<file path="src/rtl/fetch_pkg.sv">
// Shared fetch-stage definitions: legal instruction window, NOP encoding, queue entry.
package fetch_pkg;

  localparam logic [31:0] DEFAULT_PC_BASE  = 32'h0000_3000;
  localparam logic [31:0] DEFAULT_PC_LIMIT = 32'h0000_6FFC;
  localparam logic [31:0] NOP              = 32'h0000_0000;

  typedef struct packed {
    logic [31:0] pc;
    logic [31:0] instr;
    logic        adel;
  } fetch_entry_t;

endpackage

</file>
<file path="src/rtl/fetch_queue_pc_addr_check.sv">
// Instruction-address legality check: misaligned or outside [PC_BASE, PC_LIMIT].
module pc_addr_check #(
  parameter logic [31:0] PC_BASE  = fetch_pkg::DEFAULT_PC_BASE,
  parameter logic [31:0] PC_LIMIT = fetch_pkg::DEFAULT_PC_LIMIT
) (
  input  logic [31:0] pc,
  output logic        adel
);

  // Unsigned range and word-alignment test.
  always_comb begin
    adel = (pc[1:0] != 2'b00) || (pc < PC_BASE) || (pc > PC_LIMIT);
  end

endmodule

</file>
<file path="src/rtl/fetch_queue.sv">
// Instruction fetch queue: buffers PC/instruction pairs between fetch and decode.
module fetch_queue
  import fetch_pkg::*;
#(
  parameter int unsigned DEPTH    = 4,
  parameter logic [31:0] PC_BASE  = DEFAULT_PC_BASE,
  parameter logic [31:0] PC_LIMIT = DEFAULT_PC_LIMIT
) (
  input  logic                       clk,
  input  logic                       reset,
  input  logic                       in_valid,
  output logic                       in_ready,
  input  logic [31:0]                in_pc,
  input  logic [31:0]                in_instr,
  output logic                       out_valid,
  input  logic                       out_ready,
  output logic [31:0]                out_pc,
  output logic [31:0]                out_instr,
  output logic                       out_adel,
  input  logic                       flush,
  output logic [$clog2(DEPTH):0]     count
);

  localparam int unsigned PW = $clog2(DEPTH);
  localparam int unsigned CW = PW + 1;
  localparam logic [CW-1:0] FULL = CW'(DEPTH);

  fetch_entry_t mem [DEPTH];
  logic [PW-1:0] head;
  logic [PW-1:0] tail;
  logic          in_adel;
  logic          push;
  logic          pop;
  fetch_entry_t  new_entry;
  fetch_entry_t  head_entry;

  pc_addr_check #(
    .PC_BASE  (PC_BASE),
    .PC_LIMIT (PC_LIMIT)
  ) u_pc_addr_check (
    .pc   (in_pc),
    .adel (in_adel)
  );

  // Handshake flags and the entry to store; faulting fetches carry a NOP.
  always_comb begin
    in_ready        = (count != FULL);
    out_valid       = (count != '0);
    push            = in_valid && in_ready;
    pop             = out_valid && out_ready;
    new_entry.pc    = in_pc;
    new_entry.instr = in_adel ? NOP : in_instr;
    new_entry.adel  = in_adel;
  end

  // Head entry presented to decode, forced to zero while empty.
  always_comb begin
    head_entry = mem[head];
    out_pc     = '0;
    out_instr  = '0;
    out_adel   = 1'b0;
    if (out_valid) begin
      out_pc    = head_entry.pc;
      out_instr = head_entry.instr;
      out_adel  = head_entry.adel;
    end
  end

  // Pointer, occupancy and storage update; reset clears storage, flush does not.
  always_ff @(posedge clk) begin
    if (reset) begin
      head  <= '0;
      tail  <= '0;
      count <= '0;
      for (int unsigned i = 0; i < DEPTH; i++) begin
        mem[i] <= '0;
      end
    end else if (flush) begin
      head  <= '0;
      tail  <= '0;
      count <= '0;
    end else begin
      if (push) begin
        mem[tail] <= new_entry;
        tail      <= tail + PW'(1);
      end
      if (pop) begin
        head <= head + PW'(1);
      end
      if (push && !pop) begin
        count <= count + CW'(1);
      end else if (pop && !push) begin
        count <= count - CW'(1);
      end
    end
  end

endmodule

</file>
<file path="config.mk">
export PLATFORM = asap7
export DESIGN_NAME = fetch_queue
export DESIGN_NICKNAME = d
export VERILOG_FILES = /design/src/rtl/fetch_pkg.sv /design/src/rtl/fetch_queue_pc_addr_check.sv /design/src/rtl/fetch_queue.sv
export SDC_FILE = /design/constraint.sdc
export NUM_CORES = 1
export LEC_CHECK = 0
export BUFFER_PORTS_ARGS = -buffer_cell BUFx2_ASAP7_75t_R
export CAP_MARGIN = 20
export CORE_MARGIN = 1
export CORE_UTILIZATION = 25
export CORNER = WC
export DETAILED_ROUTE_END_ITERATION = 6
export GPL_TIMING_DRIVEN = 0
export SLEW_MARGIN = 10
export SYNTH_ARGS = -nofsm -noshare
export SYNTH_HDL_FRONTEND = slang
export SYNTH_SLANG_ARGS = --single-unit
</file>
<file path="constraint.sdc">
# times in ps, capacitances in fF
create_clock -name clk -period 410 [get_ports clk]
set_input_delay 61.5 -clock clk [delete_from_list [all_inputs] [get_ports clk]]
set_output_delay 61.5 -clock clk [all_outputs]
set_load 0.5 [all_outputs]
</file>
<file path="asap7_excerpts/config.mk">
# Excerpt of asap7/config.mk
# A value set with ?= is a default, which the design's own settings replace.
export DONT_USE_CELLS          = *x1p*_ASAP7* *xp*_ASAP7*
export DONT_USE_CELLS          += SDF* ICG*
export MIN_ROUTING_LAYER       ?= M2
export MIN_CLK_ROUTING_LAYER   ?= M4
export MAX_ROUTING_LAYER       ?= M7
</file>
<file path="asap7_excerpts/tech.lef">
# Excerpt of asap7/lef/asap7_tech_1x_201209.lef
LAYER M2
  TYPE ROUTING ;
  DIRECTION HORIZONTAL ;
  WIDTH 0.018 ;
  PITCH 0.045 0.036 ;
END M2
LAYER M3
  TYPE ROUTING ;
  DIRECTION VERTICAL ;
  PITCH 0.036 ;
  WIDTH 0.018 ;
END M3
LAYER M4
  TYPE ROUTING ;
  DIRECTION HORIZONTAL ;
  PITCH 0.048 ;
  WIDTH 0.024 ;
END M4
LAYER M5
  TYPE ROUTING ;
  DIRECTION VERTICAL ;
  PITCH 0.048 ;
  WIDTH 0.024 ;
END M5
LAYER M6
  TYPE ROUTING ;
  DIRECTION HORIZONTAL ;
  PITCH 0.064 ;
  WIDTH 0.032 ;
END M6
LAYER M7
  TYPE ROUTING ;
  DIRECTION VERTICAL ;
  PITCH 0.064 ;
  WIDTH 0.032 ;
  TYPE ROUTING ;
  DIRECTION VERTICAL ;
END M7
# Excerpt of asap7/lef/asap7sc7p5t_28_R_1x_220121a.lef
SITE asap7sc7p5t
  CLASS CORE ;
  SIZE 0.054 BY 0.270 ;
END asap7sc7p5t
</file>
<file path="asap7_excerpts/setRC.tcl">
# Excerpt of asap7/setRC.tcl
# Resistance in kohm and capacitance in fF, per um of wire. Final timing uses extracted values instead.
set_layer_rc -layer M2 -resistance 4.62311E-02 -capacitance 1.84542E-01
set_layer_rc -layer M3 -resistance 3.63251E-02 -capacitance 1.53955E-01
set_layer_rc -layer M4 -resistance 2.03083E-02 -capacitance 1.89434E-01
set_layer_rc -layer M5 -resistance 1.93005E-02 -capacitance 1.71593E-01
set_layer_rc -layer M6 -resistance 1.18619E-02 -capacitance 1.76146E-01
set_layer_rc -layer M7 -resistance 1.25311E-02 -capacitance 1.47030E-01
set_wire_rc -signal -resistance 3.23151E-02 -capacitance 1.73323E-01
set_wire_rc -clock -resistance 5.13971E-02 -capacitance 1.44549E-01
</file>
<file path="asap7_excerpts/cells.lib">
/* Excerpt of the cell library that the flow read, with its values unchanged. It holds, for a
   selection of cell families, the type with the most total area after synthesis of the first run.
   Some cells of the worst setup path after layout of the first run are included. Delay tables are
   given for some arcs of that path, cut to the rows and columns near its slews and loads. Where
   several tables fit an arc's edges, the slowest sets its delay; tables that set no delay on this
   path are left out. The other tables are samples, cut to their first index points. All files have
   the units and conditions of the first. Other cells, attributes and tables are omitted. */
/* asap7/lib/NLDM/asap7sc7p5t_INVBUF_RVT_SS_nldm_220122.lib.gz */
library (asap7sc7p5t_INVBUF_RVT_SS_nldm_211120) {
  delay_model : table_lookup;
  capacitive_load_unit (1,ff);
  leakage_power_unit : "1pW";
  time_unit : "1ps";
  voltage_unit : "1V";
  input_threshold_pct_fall : 50;
  input_threshold_pct_rise : 50;
  nom_temperature : 100;
  nom_voltage : 0.63;
  output_threshold_pct_fall : 50;
  output_threshold_pct_rise : 50;
  slew_lower_threshold_pct_fall : 10;
  slew_lower_threshold_pct_rise : 10;
  slew_upper_threshold_pct_fall : 90;
  slew_upper_threshold_pct_rise : 90;
  operating_conditions (PVT_0P63V_100C) {
    process : 1;
    temperature : 100;
    voltage : 0.63;
  }
  lu_table_template (delay_template_7x7_x1) {
    variable_1 : input_net_transition;
    variable_2 : total_output_net_capacitance;
  }
  cell (BUFx2_ASAP7_75t_R) {
    area : 0.0729;
    leakage_power () {
      value : 1885.9;
    }
    pin (Y) {
      direction : output;
      function : "A";
    }
    pin (A) {
      direction : input;
      capacitance : 0.5065;
    }
  }
  cell (BUFx3_ASAP7_75t_R) {
    area : 0.08748;
    pin (Y) {
      direction : output;
      function : "A";
      timing () {
        related_pin : "A";
        timing_sense : positive_unate;
        timing_type : combinational;
        cell_fall (delay_template_7x7_x1) {
          index_1 ("20, 40");
          index_2 ("1.44, 2.88, 5.76");
          values ( \
            "30.0864, 33.4763, 39.1304", \
            "37.0392, 40.4033, 46.0787" \
          );
        }
      }
    }
    pin (A) {
      direction : input;
      capacitance : 0.587707;
    }
  }
  cell (BUFx6f_ASAP7_75t_R) {
    area : 0.1458;
    pin (Y) {
      direction : output;
      function : "A";
      timing () {
        related_pin : "A";
        timing_sense : positive_unate;
        timing_type : combinational;
        cell_rise (delay_template_7x7_x1) {
          index_1 ("20, 40");
          index_2 ("11.52, 23.04");
          values ( \
            "36.5101, 49.2132", \
            "43.1712, 55.8653" \
          );
        }
      }
    }
    pin (A) {
      direction : input;
      capacitance : 1.11924;
    }
  }
}
/* asap7/lib/NLDM/asap7sc7p5t_OA_RVT_SS_nldm_211120.lib.gz */
library (asap7sc7p5t_OA_RVT_SS_nldm_211120) {
  lu_table_template (delay_template_7x7_x1) {
    variable_1 : input_net_transition;
    variable_2 : total_output_net_capacitance;
  }
  power_lut_template (power_template_7x7_x1) {
    variable_1 : input_transition_time;
    variable_2 : total_output_net_capacitance;
  }
  cell (OA211x2_ASAP7_75t_R) {
    area : 0.11664;
    leakage_power () {
      value : 2244.72;
    }
    pin (Y) {
      direction : output;
      function : "(A1 * B * C) + (A2 * B * C)";
      timing () {
        related_pin : "B";
        timing_sense : positive_unate;
        timing_type : combinational;
        when : "(A1 * A2 * C)";
        cell_fall (delay_template_7x7_x1) {
          index_1 ("10, 20, 40");
          index_2 ("1.44, 2.88, 5.76");
          values ( \
            "54.3689, 60.5942, 70.3764", \
            "57.5715, 63.7942, 73.5612", \
            "64.5959, 70.8144, 80.6286" \
          );
        }
      }
      internal_power () {
        related_pin : "C";
        when : "(!A1 * A2 * B)";
        rise_power (power_template_7x7_x1) {
          index_1 ("5, 10, 20");
          index_2 ("1.44, 2.88, 5.76");
          values ( \
            "0.144204, 0.147983, 0.153356", \
            "0.143526, 0.147316, 0.152739", \
            "0.142332, 0.146423, 0.15177" \
          );
        }
      }
    }
    pin (A1) {
      direction : input;
      capacitance : 0.452518;
    }
    pin (A2) {
      direction : input;
      capacitance : 0.481403;
    }
    pin (B) {
      direction : input;
      capacitance : 0.364942;
    }
    pin (C) {
      direction : input;
      capacitance : 0.375156;
    }
  }
  cell (OA21x2_ASAP7_75t_R) {
    area : 0.10206;
    pin (Y) {
      direction : output;
      function : "(A1 * B) + (A2 * B)";
      timing () {
        related_pin : "A2";
        timing_sense : positive_unate;
        timing_type : combinational;
        cell_fall (delay_template_7x7_x1) {
          index_1 ("20, 40");
          index_2 ("1.44, 2.88");
          values ( \
            "40.2472, 45.5464", \
            "46.4492, 51.7218" \
          );
        }
      }
    }
    pin (A1) {
      direction : input;
      capacitance : 0.513005;
    }
    pin (A2) {
      direction : input;
      capacitance : 0.542924;
    }
    pin (B) {
      direction : input;
      capacitance : 0.531608;
    }
  }
}
/* asap7/lib/NLDM/asap7sc7p5t_SEQ_RVT_SS_nldm_220123.lib */
library (asap7sc7p5t_SEQ_RVT_SS_nldm_220123) {
  lu_table_template (delay_template_7x7) {
    variable_1 : input_net_transition;
    variable_2 : total_output_net_capacitance;
  }
  power_lut_template (passive_power_template_7x1) {
    variable_1 : input_transition_time;
  }
  cell (DFFHQNx1_ASAP7_75t_R) {
    area : 0.2916;
    leakage_power () {
      value : 3148.24;
    }
    pin (QN) {
      direction : output;
      function : "IQN";
      timing () {
        related_pin : "CLK";
        timing_sense : non_unate;
        timing_type : rising_edge;
        cell_rise (delay_template_7x7) {
          index_1 ("10, 20, 40, 80");
          index_2 ("0.72, 1.44");
          values ( \
            "70.7005, 78.3365", \
            "74.3807, 82.0118", \
            "81.1795, 88.81", \
            "91.51, 99.1698" \
          );
        }
      }
    }
    pin (CLK) {
      direction : input;
      capacitance : 0.446638;
      internal_power () {
        when : "(!D * !QN)";
        fall_power (passive_power_template_7x1) {
          index_1 ("5, 10, 20");
          values ( \
            "0.451302, 0.449199, 0.445102" \
          );
        }
      }
    }
    pin (D) {
      direction : input;
      capacitance : 0.524726;
    }
    ff (IQN,IQNN) {
      clocked_on : "CLK";
      next_state : "!D";
    }
  }
}
/* asap7/lib/NLDM/asap7sc7p5t_SIMPLE_RVT_SS_nldm_211120.lib.gz */
library (asap7sc7p5t_SIMPLE_RVT_SS_nldm_211120) {
  lu_table_template (delay_template_7x7_x1) {
    variable_1 : input_net_transition;
    variable_2 : total_output_net_capacitance;
  }
  cell (NAND2x1_ASAP7_75t_R) {
    area : 0.08748;
    leakage_power () {
      value : 1019.9;
    }
    pin (Y) {
      direction : output;
      function : "(!A) + (!B)";
      timing () {
        related_pin : "B";
        timing_sense : negative_unate;
        timing_type : combinational;
        cell_fall (delay_template_7x7_x1) {
          index_1 ("10, 20, 40");
          index_2 ("0.72, 1.44");
          values ( \
            "10.6959, 13.9157", \
            "13.6523, 17.3212", \
            "17.6222, 22.6604" \
          );
        }
      }
    }
    pin (A) {
      direction : input;
      capacitance : 0.924899;
    }
    pin (B) {
      direction : input;
      capacitance : 0.924444;
    }
  }
}
</file>
# [Cells and area after synthesis of the first run, for the excerpt's cell types]
[synth_cell_usage] lib_cell="DFFHQNx1" count=269 area_um2=78.440
[synth_cell_usage] lib_cell="OA211x2" count=195 area_um2=22.745
[synth_cell_usage] lib_cell="BUFx2" count=204 area_um2=14.872
[synth_cell_usage] lib_cell="NAND2x1" count=136 area_um2=11.897
[synth_cell_usage] lib_cell="OA21x2" count=68 area_um2=6.940
[synth_cell_usage] lib_cell="BUFx3" count=63 area_um2=5.511
[synth_cell_usage] lib_cell="BUFx6f" count=8 area_um2=1.166
[synth_cell_usage] lib_cell="types not in the excerpt (25)" count=739 area_um2=65.071
[synth_cell_usage] lib_cell="total" count=1682 area_um2=206.642

# [Worst setup path after layout of the first run, arc by arc]
# With extracted wires. A load is pins plus wire; the timer also models wire resistance, so a delay can differ from the table's value at that load.
[layout_launch] path_type="flip-flop to output port" launch_clock_arrival_ps=122.7
[layout_arcs] lib_cell="DFFHQNx1" pins="CLK->QN" edge_in_out="rise->rise" wire_delay_in_ps=0.0 in_slew_ps=23.7 load_cap_fF=1.19 arc_delay_ps=80.6 out_arrival_ps=203.2
[layout_arcs] lib_cell="BUFx6f" pins="A->Y" edge_in_out="rise->rise" wire_delay_in_ps=0.1 in_slew_ps=34.8 load_cap_fF=13.64 arc_delay_ps=42.6 out_arrival_ps=245.9
[layout_arcs] lib_cell="BUFx12f" pins="A->Y" edge_in_out="rise->rise" wire_delay_in_ps=2.1 in_slew_ps=41.3 load_cap_fF=16.07 arc_delay_ps=38.7 out_arrival_ps=286.7
[layout_arcs] lib_cell="BUFx12f" pins="A->Y" edge_in_out="rise->rise" wire_delay_in_ps=3.0 in_slew_ps=30.1 load_cap_fF=13.26 arc_delay_ps=33.9 out_arrival_ps=323.6
[layout_arcs] lib_cell="NAND2x1" pins="B->Y" edge_in_out="rise->fall" wire_delay_in_ps=3.2 in_slew_ps=26.2 load_cap_fF=0.48 arc_delay_ps=13.5 out_arrival_ps=340.3
[layout_arcs] lib_cell="OA211x2" pins="B->Y" edge_in_out="fall->fall" wire_delay_in_ps=0.0 in_slew_ps=14.5 load_cap_fF=0.95 arc_delay_ps=53.7 out_arrival_ps=394.0
[layout_arcs] lib_cell="OA21x2" pins="A2->Y" edge_in_out="fall->fall" wire_delay_in_ps=0.1 in_slew_ps=21.5 load_cap_fF=2.62 arc_delay_ps=44.7 out_arrival_ps=438.9
[layout_arcs] lib_cell="BUFx3" pins="A->Y" edge_in_out="fall->fall" wire_delay_in_ps=0.9 in_slew_ps=24.3 load_cap_fF=0.82 arc_delay_ps=30.1 out_arrival_ps=469.9
[layout_path_end] t_arrival_ps=470.0 required_time_ps=348.5 setup_slack_ps=-121.5

==> results.txt, run 1 <==
The flow ran to the end, but the final reports show violations. The final reports fail on negative setup slack. The total via count in the routed design came out at 17.59k. The number of standard cells after synthesis is 1,682. The distinct cell type count after synthesis is 32. In this run the worst path has a maximum fanout of 10.

The static leakage is 4.424 uW. The count of pins on the block boundary is 139. The number of sinks handled by clock tree synthesis is 269.

For this run, the post-layout net count is 1,992. The worst register-to-register path has a setup slack of -48 ps. The number of input and output port buffers inserted is about 140. The number of nets in the synthesized netlist came out at 1,751. The number of rows in the core area is 106. The share of the synthesized area in the top cell type came out at 37.96%.

The total routing usage reported by global routing came out at 8.307%. The total of flip-flops plus latches after synthesis is 269. The wire length reported by the detailed router came out at 6799 um. The die height came out at between 30 and 40 um. The die area came out at 945.6 um2. Across the routed clock network, the largest skew measured is ~12 ps.

The flip-flop cell with the highest count after synthesis is DFFHQNx1. The finished cells cover 267.3 um2. After layout, the worst path uses 129.6% of the clock period. The post-layout utilization of the core is between 30% and 40%. The minimum period implied by the final worst setup slack is 531.5 ps. Entering global routing, the biggest net connects 25 pins. In the synthesized netlist the async set-or-reset flop fraction comes to 0%. The number of H-tree branching levels came out at 1.

Buffers inserted during clock tree synthesis total 16. The maximum resistive drop on vdd is 0.002843 V. The headroom to the max-slew limit is 63.37%. Clock-pin slew was measured on the worst setup and hold paths at 24 ps. The synthesized design spends more area on one cell type than any other, namely DFFHQNx1.

Clock tree synthesis selected as its root buffer the cell BUFx8. The post-place instance area is roughly 220 um2. The number of inserted filler cells in the final layout is 3,726. The core box area is 820.7 um2. The number of pins with negative max-slew slack in the final report came out at 0. The final routed DRC violation total came out at 0. For this run, the number of Yosys warnings is 1. For this block, wires on M2 add up to 2582 um. The maximum frequency from static timing analysis is roughly 1900 MHz. The number of optimization iterations in the first detailed-route pass is 4. The sequential-to-total area share from yosys stat came out at between 30% and 40%. The clock tree from TritonCTS is done. Setup repair after global routing could not meet its margin everywhere.

The first global-routing pass estimated 9618 um of wire. Registers take 78.44 um2. Of the cells placed in the final design, the portion with a size suffix greater than 1 is 46.89%. The via count of the first global-routing pass came out at 15.46k. The worst setup path is launched from a flip-flop. After detailed routing, the average wire length per cell comes to 3.093 um.

The later-pin clock latency in the skew report came out at 123 ps. The antenna diode instance count is 0. The placed wire-length estimate after detailed placement came out at 4507 um.

The routed length on M3 came out at between 3000 and 4000 um. The final-report setup violation count is approximately 330. By area the synthesized netlist is led by DFFHQNx1 (38%), OA211x2 (11%), BUFx2 (7.2%), NAND2x1 (5.8%), AO21x1 (5.6%). The area taken by multi-input logic gates is 105.3 um2. Power spread over the standard cell area amounts to about 4800 nW/um2. The worst hold path belongs to the class in -> reg. The worst setup path is captured at a primary output. The count of max-cap constraint violations is 0. In the post-route analysis, the smallest setup slack over all paths is -121.5 ps. The worst-case hold slack came out at 6.233 ps. The total power came out at between 1000 and 1500 uW. The buffer levels on the longest clock path came out at 3. The starting density of the core is 25.18%.

The final hold violation count came out at 0. The placer congestion estimate came out at 0.5702. Measured along the x axis, the die boundary spans 30.75 um.

The mapped netlist covers 206.6 um2. The number of DRC markers after the initial detailed-route iteration came out at 380. From synthesis to final layout, the design area changed by 29.34%. The arrival time at the worst endpoint is 470 ps. In this run the remaining antenna-violating nets after routing total 0.

Using the TritonRoute via totals, the vias-per-cell ratio works out to roughly 8.0. After synthesis, the mean cell area works out to ~0.12 um2. The startpoint-to-endpoint class of the critical path is reg -> out.

At the worst endpoint, the required time is 349 ps. Timing analysis after detailed placement gives a worst setup slack of -119.3 ps. Summed over all layers, the global routing overflow is 0. The slew at the pin closest to its max-slew limit is 117.2 ps. The routed design uses 797 um of M4 wire.
[cell usage after synthesis (20+ instances only)]
cell	n
AO22x2	20
AO21x1	133
AO32x1	99
NOR2x1	36
AOI211x1	32
AND3x1	99
NAND2x1	136
AND5x1	32
AND2x2	41
BUFx3	63
BUFx2	204
INVx1	203
OA211x2	195
OA21x2	68
DFFHQNx1	269
[worst paths after layout]
kind,startpoint,to,cells past startpoint
worst max-delay path,flip-flop,out_adel,7
worst min-delay path,in_pc[26],mem[3][59],3
worst max register to register,count[0],mem[0][16],10
worst min register to register,mem[3][0],mem[3][0],1
[routing by layer]
| layer | global-route usage (%) | share of wire (%) |
|---|---|---|
| M5 | 1.540 | 3.1 |
| M3 | 16.70 | 47 |
| M4 | 2.409 | 12 |
| M6 | 0 | 0.088 |
| M7 | 0 | 0 |
| M2 | 19.69 | 38 |
[report_power, final]
part / internal [uW] / switching (uW)
sequential: 625 / 4.75
clock: 237 / 221
combinational: 93.0 / 87.0
total: 955 / 312
[layout by cell type (no fill, tap or decap), types with 2 or more instances in the layout]
cell type,n
BUFx8,3
INVx1,201
OA211x2,195
AO32x1,99
DFFHQNx1,269
BUFx16f,14
AOI22x1,2
NOR2x1,35
AND2x4,34
OR3x1,6
AO21x1,132
AND3x1,99
AND5x2,28
AND2x2,6
BUFx10,3
XNOR2x2,4
INVx3,3
BUFx6f,77
AO22x2,29
OR4x1,4
AND5x1,4
NOR2x2,2
NAND2x2,5
BUFx3,56
OR2x2,3
BUFx2,260
BUFx4f,17
NAND2x1,131
BUFx12f,90
INVx5,2
OA21x2,68
AOI211x1,32
AOI21x1,5
OAI21x1,3
[state kept, by name, indices dropped and copies added, names as in the netlist, named ones only]
signal / count
mem: 260
tail: 2
head: 2
count: 3
[metrics by stage]
stage                     std cells  TNS [ps]
after floorplan                1682         0
after global placement         2084    -21536
after detailed placement       2084    -22078
after CTS                      2202    -18166
after global routing           2198    -19244
final                          2198    -14305
[repair_timing]
action | CTS | global route
hold buffers | 68 | 2
gates cloned | 49 | 4
gates resized for setup | 534 | 145
setup buffers | 71 | 22
endpoints found under the hold margin | 153 | 2
setup endpoints to repair | 322 | 331
pin swaps | 112 | 57
[cell families after synthesis]
logic type | share of synthesized area [%]
simple gates | 15.92
compound gates | 31.05
flops | 37.96
xor+xnor | 0.3104
buf+inv | 14.75
[area by class of cell]
cell class	count	area share, %
inverters	204	3.382
plain buffers	164	8.073
multi-input cells	934	39.40
flip-flops and latches	269	29.35
clock inverters	4	0.1200
well taps	266	2.902
clock buffers	23	2.204
repair buffers	334	14.57
[worst max-delay path: stages (launching register included)]
cell and delay [ps]:
DFFHQNx1 81, BUFx6f 43, BUFx12f 39, BUFx12f 34, NAND2x1 14, OA211x2 54, OA21x2 45, BUFx3 30
Power figures use the tool's default switching activity.
==> run 2, diff against run 1 <==
--- a/config.mk
+++ b/config.mk
@@ -8,11 +8,14 @@
 export BUFFER_PORTS_ARGS = -buffer_cell BUFx2_ASAP7_75t_R
 export CAP_MARGIN = 20
 export CORE_MARGIN = 1
-export CORE_UTILIZATION = 25
+export CORE_UTILIZATION = 55
 export CORNER = WC
 export DETAILED_ROUTE_END_ITERATION = 6
 export GPL_TIMING_DRIVEN = 0
+export PLACE_DENSITY = 0.79
 export SLEW_MARGIN = 10
 export SYNTH_ARGS = -nofsm -noshare
 export SYNTH_HDL_FRONTEND = slang
+export SYNTH_HIERARCHICAL = 1
+export SYNTH_MINIMUM_KEEP_SIZE = 0
 export SYNTH_SLANG_ARGS = --single-unit
==> run 2 against run 1 <==
The flow still finishes with violations (negative setup slack). Routed wire length down 12%. Sequential power about the same. Critical path type unchanged. Critical endpoint is now out_instr[31]. Highest routed layer is now M5. Area after synthesis up 0.40%. Design area down 6.8%. Via count up 3.3%.
==> results.txt, run 2 <==
Dividing the final minimum period by the clock period gives 131.2%. The final-report setup violation count came out at 330. The number of standard cells after synthesis is roughly 1.7k. By instance count, the cell type seen most on the critical path is BUFx12f. The arrival time at the worst endpoint is 476 ps. The checks that failed: negative setup slack.

The maximum net fanout on the critical path came out at 10. The H-tree was split into 2 levels. Dividing total power by cell area gives a power density of 5026 nW/um2. The final antenna-violating net count came out at 0. Counting the buffers created by CTS gives 35. The worst hold path belongs to the class in -> reg. The final hold violation count came to 0. Summing the areas of all and, or, nand and nor instances in the mapped netlist gives 22.02% of the synthesized area. The cell at the slowest stage of the critical path is DFFHQNx1. The maximum frequency from static timing analysis is 1859 MHz. The combinational family with the most area after synthesis is compound AO/OA/AOI/OAI gates. The final route contains 18.17k vias. The via count of the first global-routing pass came out at roughly 16k. STA puts the critical path data required time at 349 ps. The fraction of final layout cells with drive strength greater than 1 is 42.40%.

Counting flops and latches in the post-synthesis netlist gives 269. The die height came out at 21.42 um. The total power came out at 1253 uW. The share of synthesized flip-flops with an asynchronous set or reset came out at 0%. The number of nets in the synthesized netlist came out at 1,791.

The congestion estimate from routability-driven global placement came to 0.5909. The overflow left after global routing is 0. After synthesis, the most frequently instantiated cells are DFFHQNx1 (269), BUFx2 (214), AO21x1 (196). The post-layout utilization of the core is between 60% and 70%. For this run, the number of Yosys warnings is 33. The post-route M2 wirelength came out at about 2000 um. The capture point of the worst reg-to-reg path is mem[2][33]. Across the VDD grid, the largest voltage drop is about 0.0019 V. The adder and majority cell fraction of the synthesized area is 0%.

The distinct cell type count after synthesis came out at 30. Setup repair after global routing could not meet its margin everywhere. The average cell area after synthesis is 0.1205 um2. The signal on the critical path passes through BUFx6f, BUFx12f, BUFx12f, NAND2x1, OA211x2, OA21x2, BUFx3. The starting density of the core came out at 55.83%. The average routed wire per standard cell is 2.723 um.

The flow ran to the end, but the final reports show violations. Ranked by total cell area, the synthesized netlist is headed by DFFHQNx1 (38%), OA211x2 (11%), AO21x1 (8.3%), BUFx2 (7.5%), NAND2x1 (5.6%). The number of optimization iterations in the first detailed-route pass came out at 6. The flip-flop count of the largest register, all copies and words added came out at 260. The area growth from synthesis to final layout came out at 20.12%. The clock passes through at most 3 buffers. The routed length on M3 is 2819 um. The synthesized-area fraction occupied by xor and xnor cells came out at 0.3865%.

Summed over all instances, the cell type with the most area after synthesis is DFFHQNx1. For this block, the routed nets add up to 5960 um of wire. In the layout the commonest cells are BUFx2 (346), DFFHQNx1 (269), AO21x1 (196), OA211x2 (195), INVx1 (168). The library cell used most frequently in the layout, excluding fill and tap cells, is BUFx2. The number of rows in the core area is 71. The worst clock skew on the final layout is between 10 and 15 ps.

STA classifies the critical path endpoint as a primary output. In this run the horizontal extent of the chip is 21.42 um. In the final timing run, aggregate negative setup slack is -21,274 ps.

The number of inserted filler cells in the final layout is approximately 1.8k. Entering global routing, the biggest net connects 19 pins. The critical path capture point is out_instr[31]. The net total in the final layout is about 2.1k. In this run, the number of DRC markers left after iteration 0 of detailed routing was 384. Headroom to the max-slew limit came out at 61.11%.

The antenna diode instance count is 0. The synthesized netlist occupies a cell area of 207.5 um2. The mean number of vias per cell came out at 8.302.

The die area came out at between 400 and 500 um2. The M4 layer wire length in the routed design came out at approximately 970 um. The worst-case hold slack is 9.142 ps. Counting tap cells, the placed design contains a total of 2,000 instances. The share of the synthesized area in the top cell type came out at 37.81%.

The post-CTS clock slew at the launch and capture registers of the worst setup and hold paths is 23 ps. On the worst path, the slowest cell contributes a delay of ~81 ps. The origin of the critical flop-to-flop path is count[2].

In the post-route analysis, the smallest setup slack over all paths is -127.8 ps. The number of cells on the worst reg-to-reg path is 13. The root buffer cell chosen for the clock tree is BUFx4. The worst reg-to-reg setup slack came out at -82 ps. The clock tree from TritonCTS is done. The worst setup path is of the reg -> out kind. In this run the static leakage power is between 3 and 4 uW. The core box area came out at 371.6 um2.

The final routed DRC violation total is 0. The count of max-cap constraint violations came out at 0. Global routing used 14.79% of the available tracks. The later-pin clock latency in the skew report came out at 139 ps. For this run, the register share of the synthesized area comes to 37.81%. mem holds more flip-flops than any other register.

The count of pins on the block boundary is 139. The final instance count without filler cells is 2,189. The slew at the pin closest to its max-slew limit is about 120 ps. The kind of start point of the critical path is a flip-flop. The clock drives about 270 sinks. Among all cell types in the netlist, the one instantiated most often is DFFHQNx1.

The global-route wire length before repair came out at 8628 um. Among all flip-flop cells after synthesis, the most frequent one is DFFHQNx1. The number of pins with negative max-slew slack in the final report is 0. In the final layout, the registers with the most flip-flops are mem: 260 flops, count: 3 flops. The placed wire-length estimate after detailed placement is 3888 um. The compound-gate portion of the synthesized area is 26.84%. The minimum period implied by the final worst setup slack came out at between 500 and 600 ps. The number of input and output port buffers inserted is 136.
## run 2: power by group
part / switching [uW] / internal (uW) / total, uW
sequential: 5.87 / 626 / 632
combinational: 75.6 / 60.0 / 139
clock: 216 / 266 / 482
total: 298 / 951 / 1250
## run 2: timing repair
| action | CTS | global route |
|---|---|---|
| setup buffers | 20 | 35 |
| pin swaps | 3 | 59 |
| endpoints found under the setup margin | 296 | 254 |
| hold buffers | 69 | 22 |
| resized for setup | 153 | 105 |
| cloned | 4 | 7 |
| endpoints found under the hold margin | 261 | 24 |
## run 2: worst min-delay path by stage
| stage | from | end | slack, ps | depth (start not counted) |
|---|---|---|---|---|
| 2_1_floorplan | in_pc[0] | mem[0][33] | 90 | 2 |
| 3_3_place_gp | mem[2][0] | mem[2][0] | 102 | 2 |
| 3_5_place_dp | mem[2][0] | mem[2][0] | 102 | 2 |
| 4_1_cts | in_instr[21] | mem[3][22] | 3 | 4 |
| 5_1_grt | in_instr[25] | mem[3][26] | 2 | 4 |
| 6_report | in_instr[25] | mem[3][26] | 9 | 4 |
## run 2: cell families (layout without fill, tap and decap cells)
family | Yosys count | after routing
AOI/OAI and AO/OA | 531 | 531
and+or+nand+nor | 491 | 491
buffers and inverters | 426 | 751
DFF | 269 | 269
xor gates and xnor gates | 5 | 5
## run 2: worst max-delay path: cells and delay by family (launching register included)
kind | cells | cell delay [ps]
AOI/OAI and AO/OA | 2 | 96
buffers and inverters | 4 | 141
DFF | 1 | 81
and+or+nand+nor | 1 | 14
## run 2: area by class of cell
cell class / count / area [um2] / area share, %
Tap cell: 142 / 4.141 / 1.661
Sequential cell: 269 / 78.44 / 31.47
Clock buffer: 57 / 7.742 / 3.107
Timing Repair Buffer: 292 / 24.22 / 9.717
Multi-Input combinational cell: 1027 / 102.7 / 41.20
Buffer: 228 / 24.23 / 9.723
Inverter: 174 / 7.757 / 3.112
## run 2: through the flow
step / instance area, um2 / worst slack (ps)
final: 249.2 / -127.8
after global routing: 249.2 / -144.5
after CTS: 242.0 / -125.0
after detailed placement: 222.8 / -163.9
after global placement: 222.8 / -163.5
after floorplan: 208.8 / -70.58
## run 2: per-layer routing
metal	global-route usage, %	vias to the layer above	share of wire (%)
M1	-	6615	-
M5	3.187	0	3.3
M7	0	-	0
M3	29.60	1789	47
M2	34.54	9556	33
M4	4.710	214	16
M6	0	0	0
==> run 3, diff against run 2 <==
==> constraint.sdc (replaced) <==
# times in ps, capacitances in fF
create_clock -name clk -period 410 [get_ports clk]
set_input_delay 82 -clock clk [delete_from_list [all_inputs] [get_ports clk]]
set_output_delay 82 -clock clk [all_outputs]
set_load 0.5 [all_outputs]
==> run 3 against run 2 <==
The flow still finishes with violations (negative setup slack). Power is 2.4% higher. Maximum frequency is 4.0% lower. Critical path type unchanged. Die area stayed put. Sequential share of layout area is 0.28 points higher. Register-to-register slack worse by 7 ps. Core utilization is 0.59 points lower. Global-route usage is 0.31 points lower. Sequential power hardly changed. Critical path depth is 1 lower. Design area is 0.88% lower. Worst setup slack worse by 22 ps. Worst hold slack worse by 1.6 ps.
==> results.txt, run 3 (same netlist as run 2, synthesis figures left out) <==
The flow ran to the end, but the final reports show violations. The checks that failed: negative setup slack. The maximum frequency from static timing analysis is 1786 MHz. The post-layout utilization of the core came out at 66.47%.

After detailed routing, no signal wire sits above M7. TritonCTS built the clock tree. The pin count of the biggest net entering global routing is 11. The die area came out at 458.9 um2. The antenna diode instance count is 0.

The number of optimization iterations in the first detailed-route pass is 4. The final total negative setup slack is -25,777 ps. CTS saw 269 sinks. The routed length on M3 came out at roughly 2800 um.

From synthesis to final layout, the design area changed by 19.06%. After clock tree synthesis, the clock-pin slew on the worst setup and hold paths is 22 ps. In the finished design, the share of the clock period the worst path needs comes to 136.6%. The fraction of final layout cells with drive strength greater than 1 came out at 40.53%.

The global-route wire length before repair is 8442 um. The slew at the pin closest to its max-slew limit came out at 120.1 ps. The dominant cell type by count on the critical path is BUFx6f. The die height came out at 21.42 um.

The net total in the final layout is 2,029. The die extent in x came out at 21.42 um. The initial utilization of the core area, before any placement, comes to 55.83%. The number of rows in the core area came out at 71. The number of pins with negative max-slew slack in the final report is 0. The number of DRC markers after the initial detailed-route iteration is 412.

Leaving out fill and tap cells, the most frequent cells in the layout are BUFx2 (303), DFFHQNx1 (269), AO21x1 (196), OA211x2 (195), INVx1 (169). The worst register-to-register path ends at mem[2][21]. The kind of end point of the critical path is a primary output. In the final layout, the registers with the most flip-flops are mem: 260 flops, count: 3 flops. mem holds more flip-flops than any other register. Summed over all layers, the global routing overflow is 0. The maximum resistive drop on vdd came out at 0.001994 V. Once detail routing completed, the nets flagged for antenna violations numbered 0. The arrival time at the worst endpoint is 478 ps. The final routed DRC violation total is 0. The average routed wire per standard cell came out at 2.816 um. The number of input and output port buffers inserted came out at 136. Setup repair after global routing could not meet its margin everywhere. In this run the worst hold path is classified as in -> reg. The buffer levels on the longest clock path is 3. The worst setup path is launched from a flip-flop. The static leakage came out at 3.796 uW. For this design, the slowest cell found on the critical path is DFFHQNx1. The tree is rooted in a BUFx4.

The minimum period implied by the final worst setup slack came out at 560.0 ps. The critical path is of the reg -> out type. The origin of the critical flop-to-flop path is count[1]. The via count of the first global-routing pass is 15.37k. The cell depth of the worst setup path is 6. The most common cell after layout, fill and taps aside is BUFx2. The final hold violation count came to 0. The flip-flop count of the largest register, all copies and words added came out at 260. The congestion estimate from routability-driven global placement came to 0.5962.

The worst clock skew on the final layout came out at 11.22 ps. The maximum single-stage delay on the critical path came out at 80 ps. The power per unit of standard cell area is roughly 5200 nW/um2. The critical path goes through BUFx6f, BUFx6f, BUFx4f, OA211x2, OA21x2, BUFx2. In this run the number of H-tree levels came out at 2.

The total via count in the routed design is 18.12k. The post-route M2 wirelength came out at 2026 um. The number of buffer and inverter instances along the worst setup path is 4.

Summed over all nets, wire length on M4 after detailed routing comes to 928 um. Pin placement for this block handled between 100 and 150 I/O pins. The number of inserted filler cells in the final layout came out at 1,865. The hold path startpoint is in_pc[6]. Buffers inserted during clock tree synthesis total 36.

The maximum net fanout on the critical path is 10. The count of max-cap constraint violations is 0. Measured against its own limit, the worst slew margin works out to 62.47%. The most critical setup path has its endpoint at out_pc[21]. The wire length reported by the detailed router came out at around 6000 um. In the routed layout, each cell is associated on average with a via count of ~8.5. The worst register-to-register path has a depth of 11. The later-pin clock latency in the skew report is around 140 ps. The total routing usage reported by global routing is 14.49%. In the post-route analysis, the smallest setup slack over all paths is -150.0 ps.

For the worst setup path, the data required time is about 330 ps. The worst reg-to-reg setup slack is -90 ps. The placed wire-length estimate after detailed placement came out at 3903 um. Broken down by cell family, the worst path's largest delay share belongs to buffers and inverters.

Setup violations remaining at the end of the flow were counted as 332. The total area inside the core boundary comes to between 300 and 400 um2.
==> run 3: changes by cell type in the layout (fill, tap and decap cells not counted), sizes merged <==
cell	delta
BUF	-68
==> run 3: area by class of cell <==
| cell class | count | area (um2) | area share (%) |
|---|---|---|---|
| multi-input combinational | 1027 | 103.3 | 41.83 |
| sequential | 269 | 78.44 | 31.76 |
| buffer | 193 | 21.43 | 8.677 |
| timing repair buffer | 259 | 23.75 | 9.615 |
| inverter | 174 | 7.742 | 3.134 |
| clock buffer | 57 | 8.179 | 3.311 |
| tap | 142 | 4.141 | 1.676 |
==> run 3: timing repair <==
action / in CTS / in global routing
resized for setup: 153 / 145
pin swaps: 12 / 46
endpoints found under the setup margin: 295 / 332
gates cloned: 3 / 18
endpoints found under the hold margin: 19 / 90
setup buffers: 24 / 24
hold buffers: 17 / 39
==> run 3: where the power goes <==
group / total [uW] / internal, uW / switching (uW)
registers: 632 / 626 / 5.85
clock network: 505 / 283 / 222
logic: 146 / 65.7 / 77.0
==> run 3: worst min-delay path by stage <==
stage	to	slack (ps)	depth (start not counted)
after floorplan	mem[2][0]	98	2
after global placement	mem[2][0]	102	2
after detailed placement	mem[2][0]	103	2
after CTS	mem[3][26]	0.1	3
after global routing	mem[3][39]	0.2	3
final	mem[1][39]	8	3
==> run 3: stage by stage <==
| step | total power [uW] | hold slack, ps | cell area [um2] | cells | setup slack (ps) |
|---|---|---|---|---|---|
| 3_3_place_gp | 762.6 | 101.5 | 222.8 | 2000 | -183.3 |
| 2_1_floorplan | 727.9 | 97.84 | 208.8 | 1722 | -91.08 |
| 4_1_cts | 1252 | 0.1362 | 238.0 | 2091 | -146.0 |
| 5_1_grt | 1306 | 0.1579 | 247.0 | 2121 | -162.9 |
| 3_5_place_dp | 763.7 | 102.5 | 222.8 | 2000 | -186.3 |
| 6_report | 1283 | 7.536 | 247.0 | 2121 | -150.0 |
==> run 3: per-layer routing <==
layer  global-route usage [%]  up-vias
M6                          0        2
M7                    0.04916        -
M4                      4.123      190
M3                      28.79     1832
M1                          -     6480
M2                      34.57     9612
M5                      3.027        2
==> run 3: tightest hold or removal path: stages <==
cell,delay (ps)
BUFx2,30
AND4x1,25
AO21x1,26
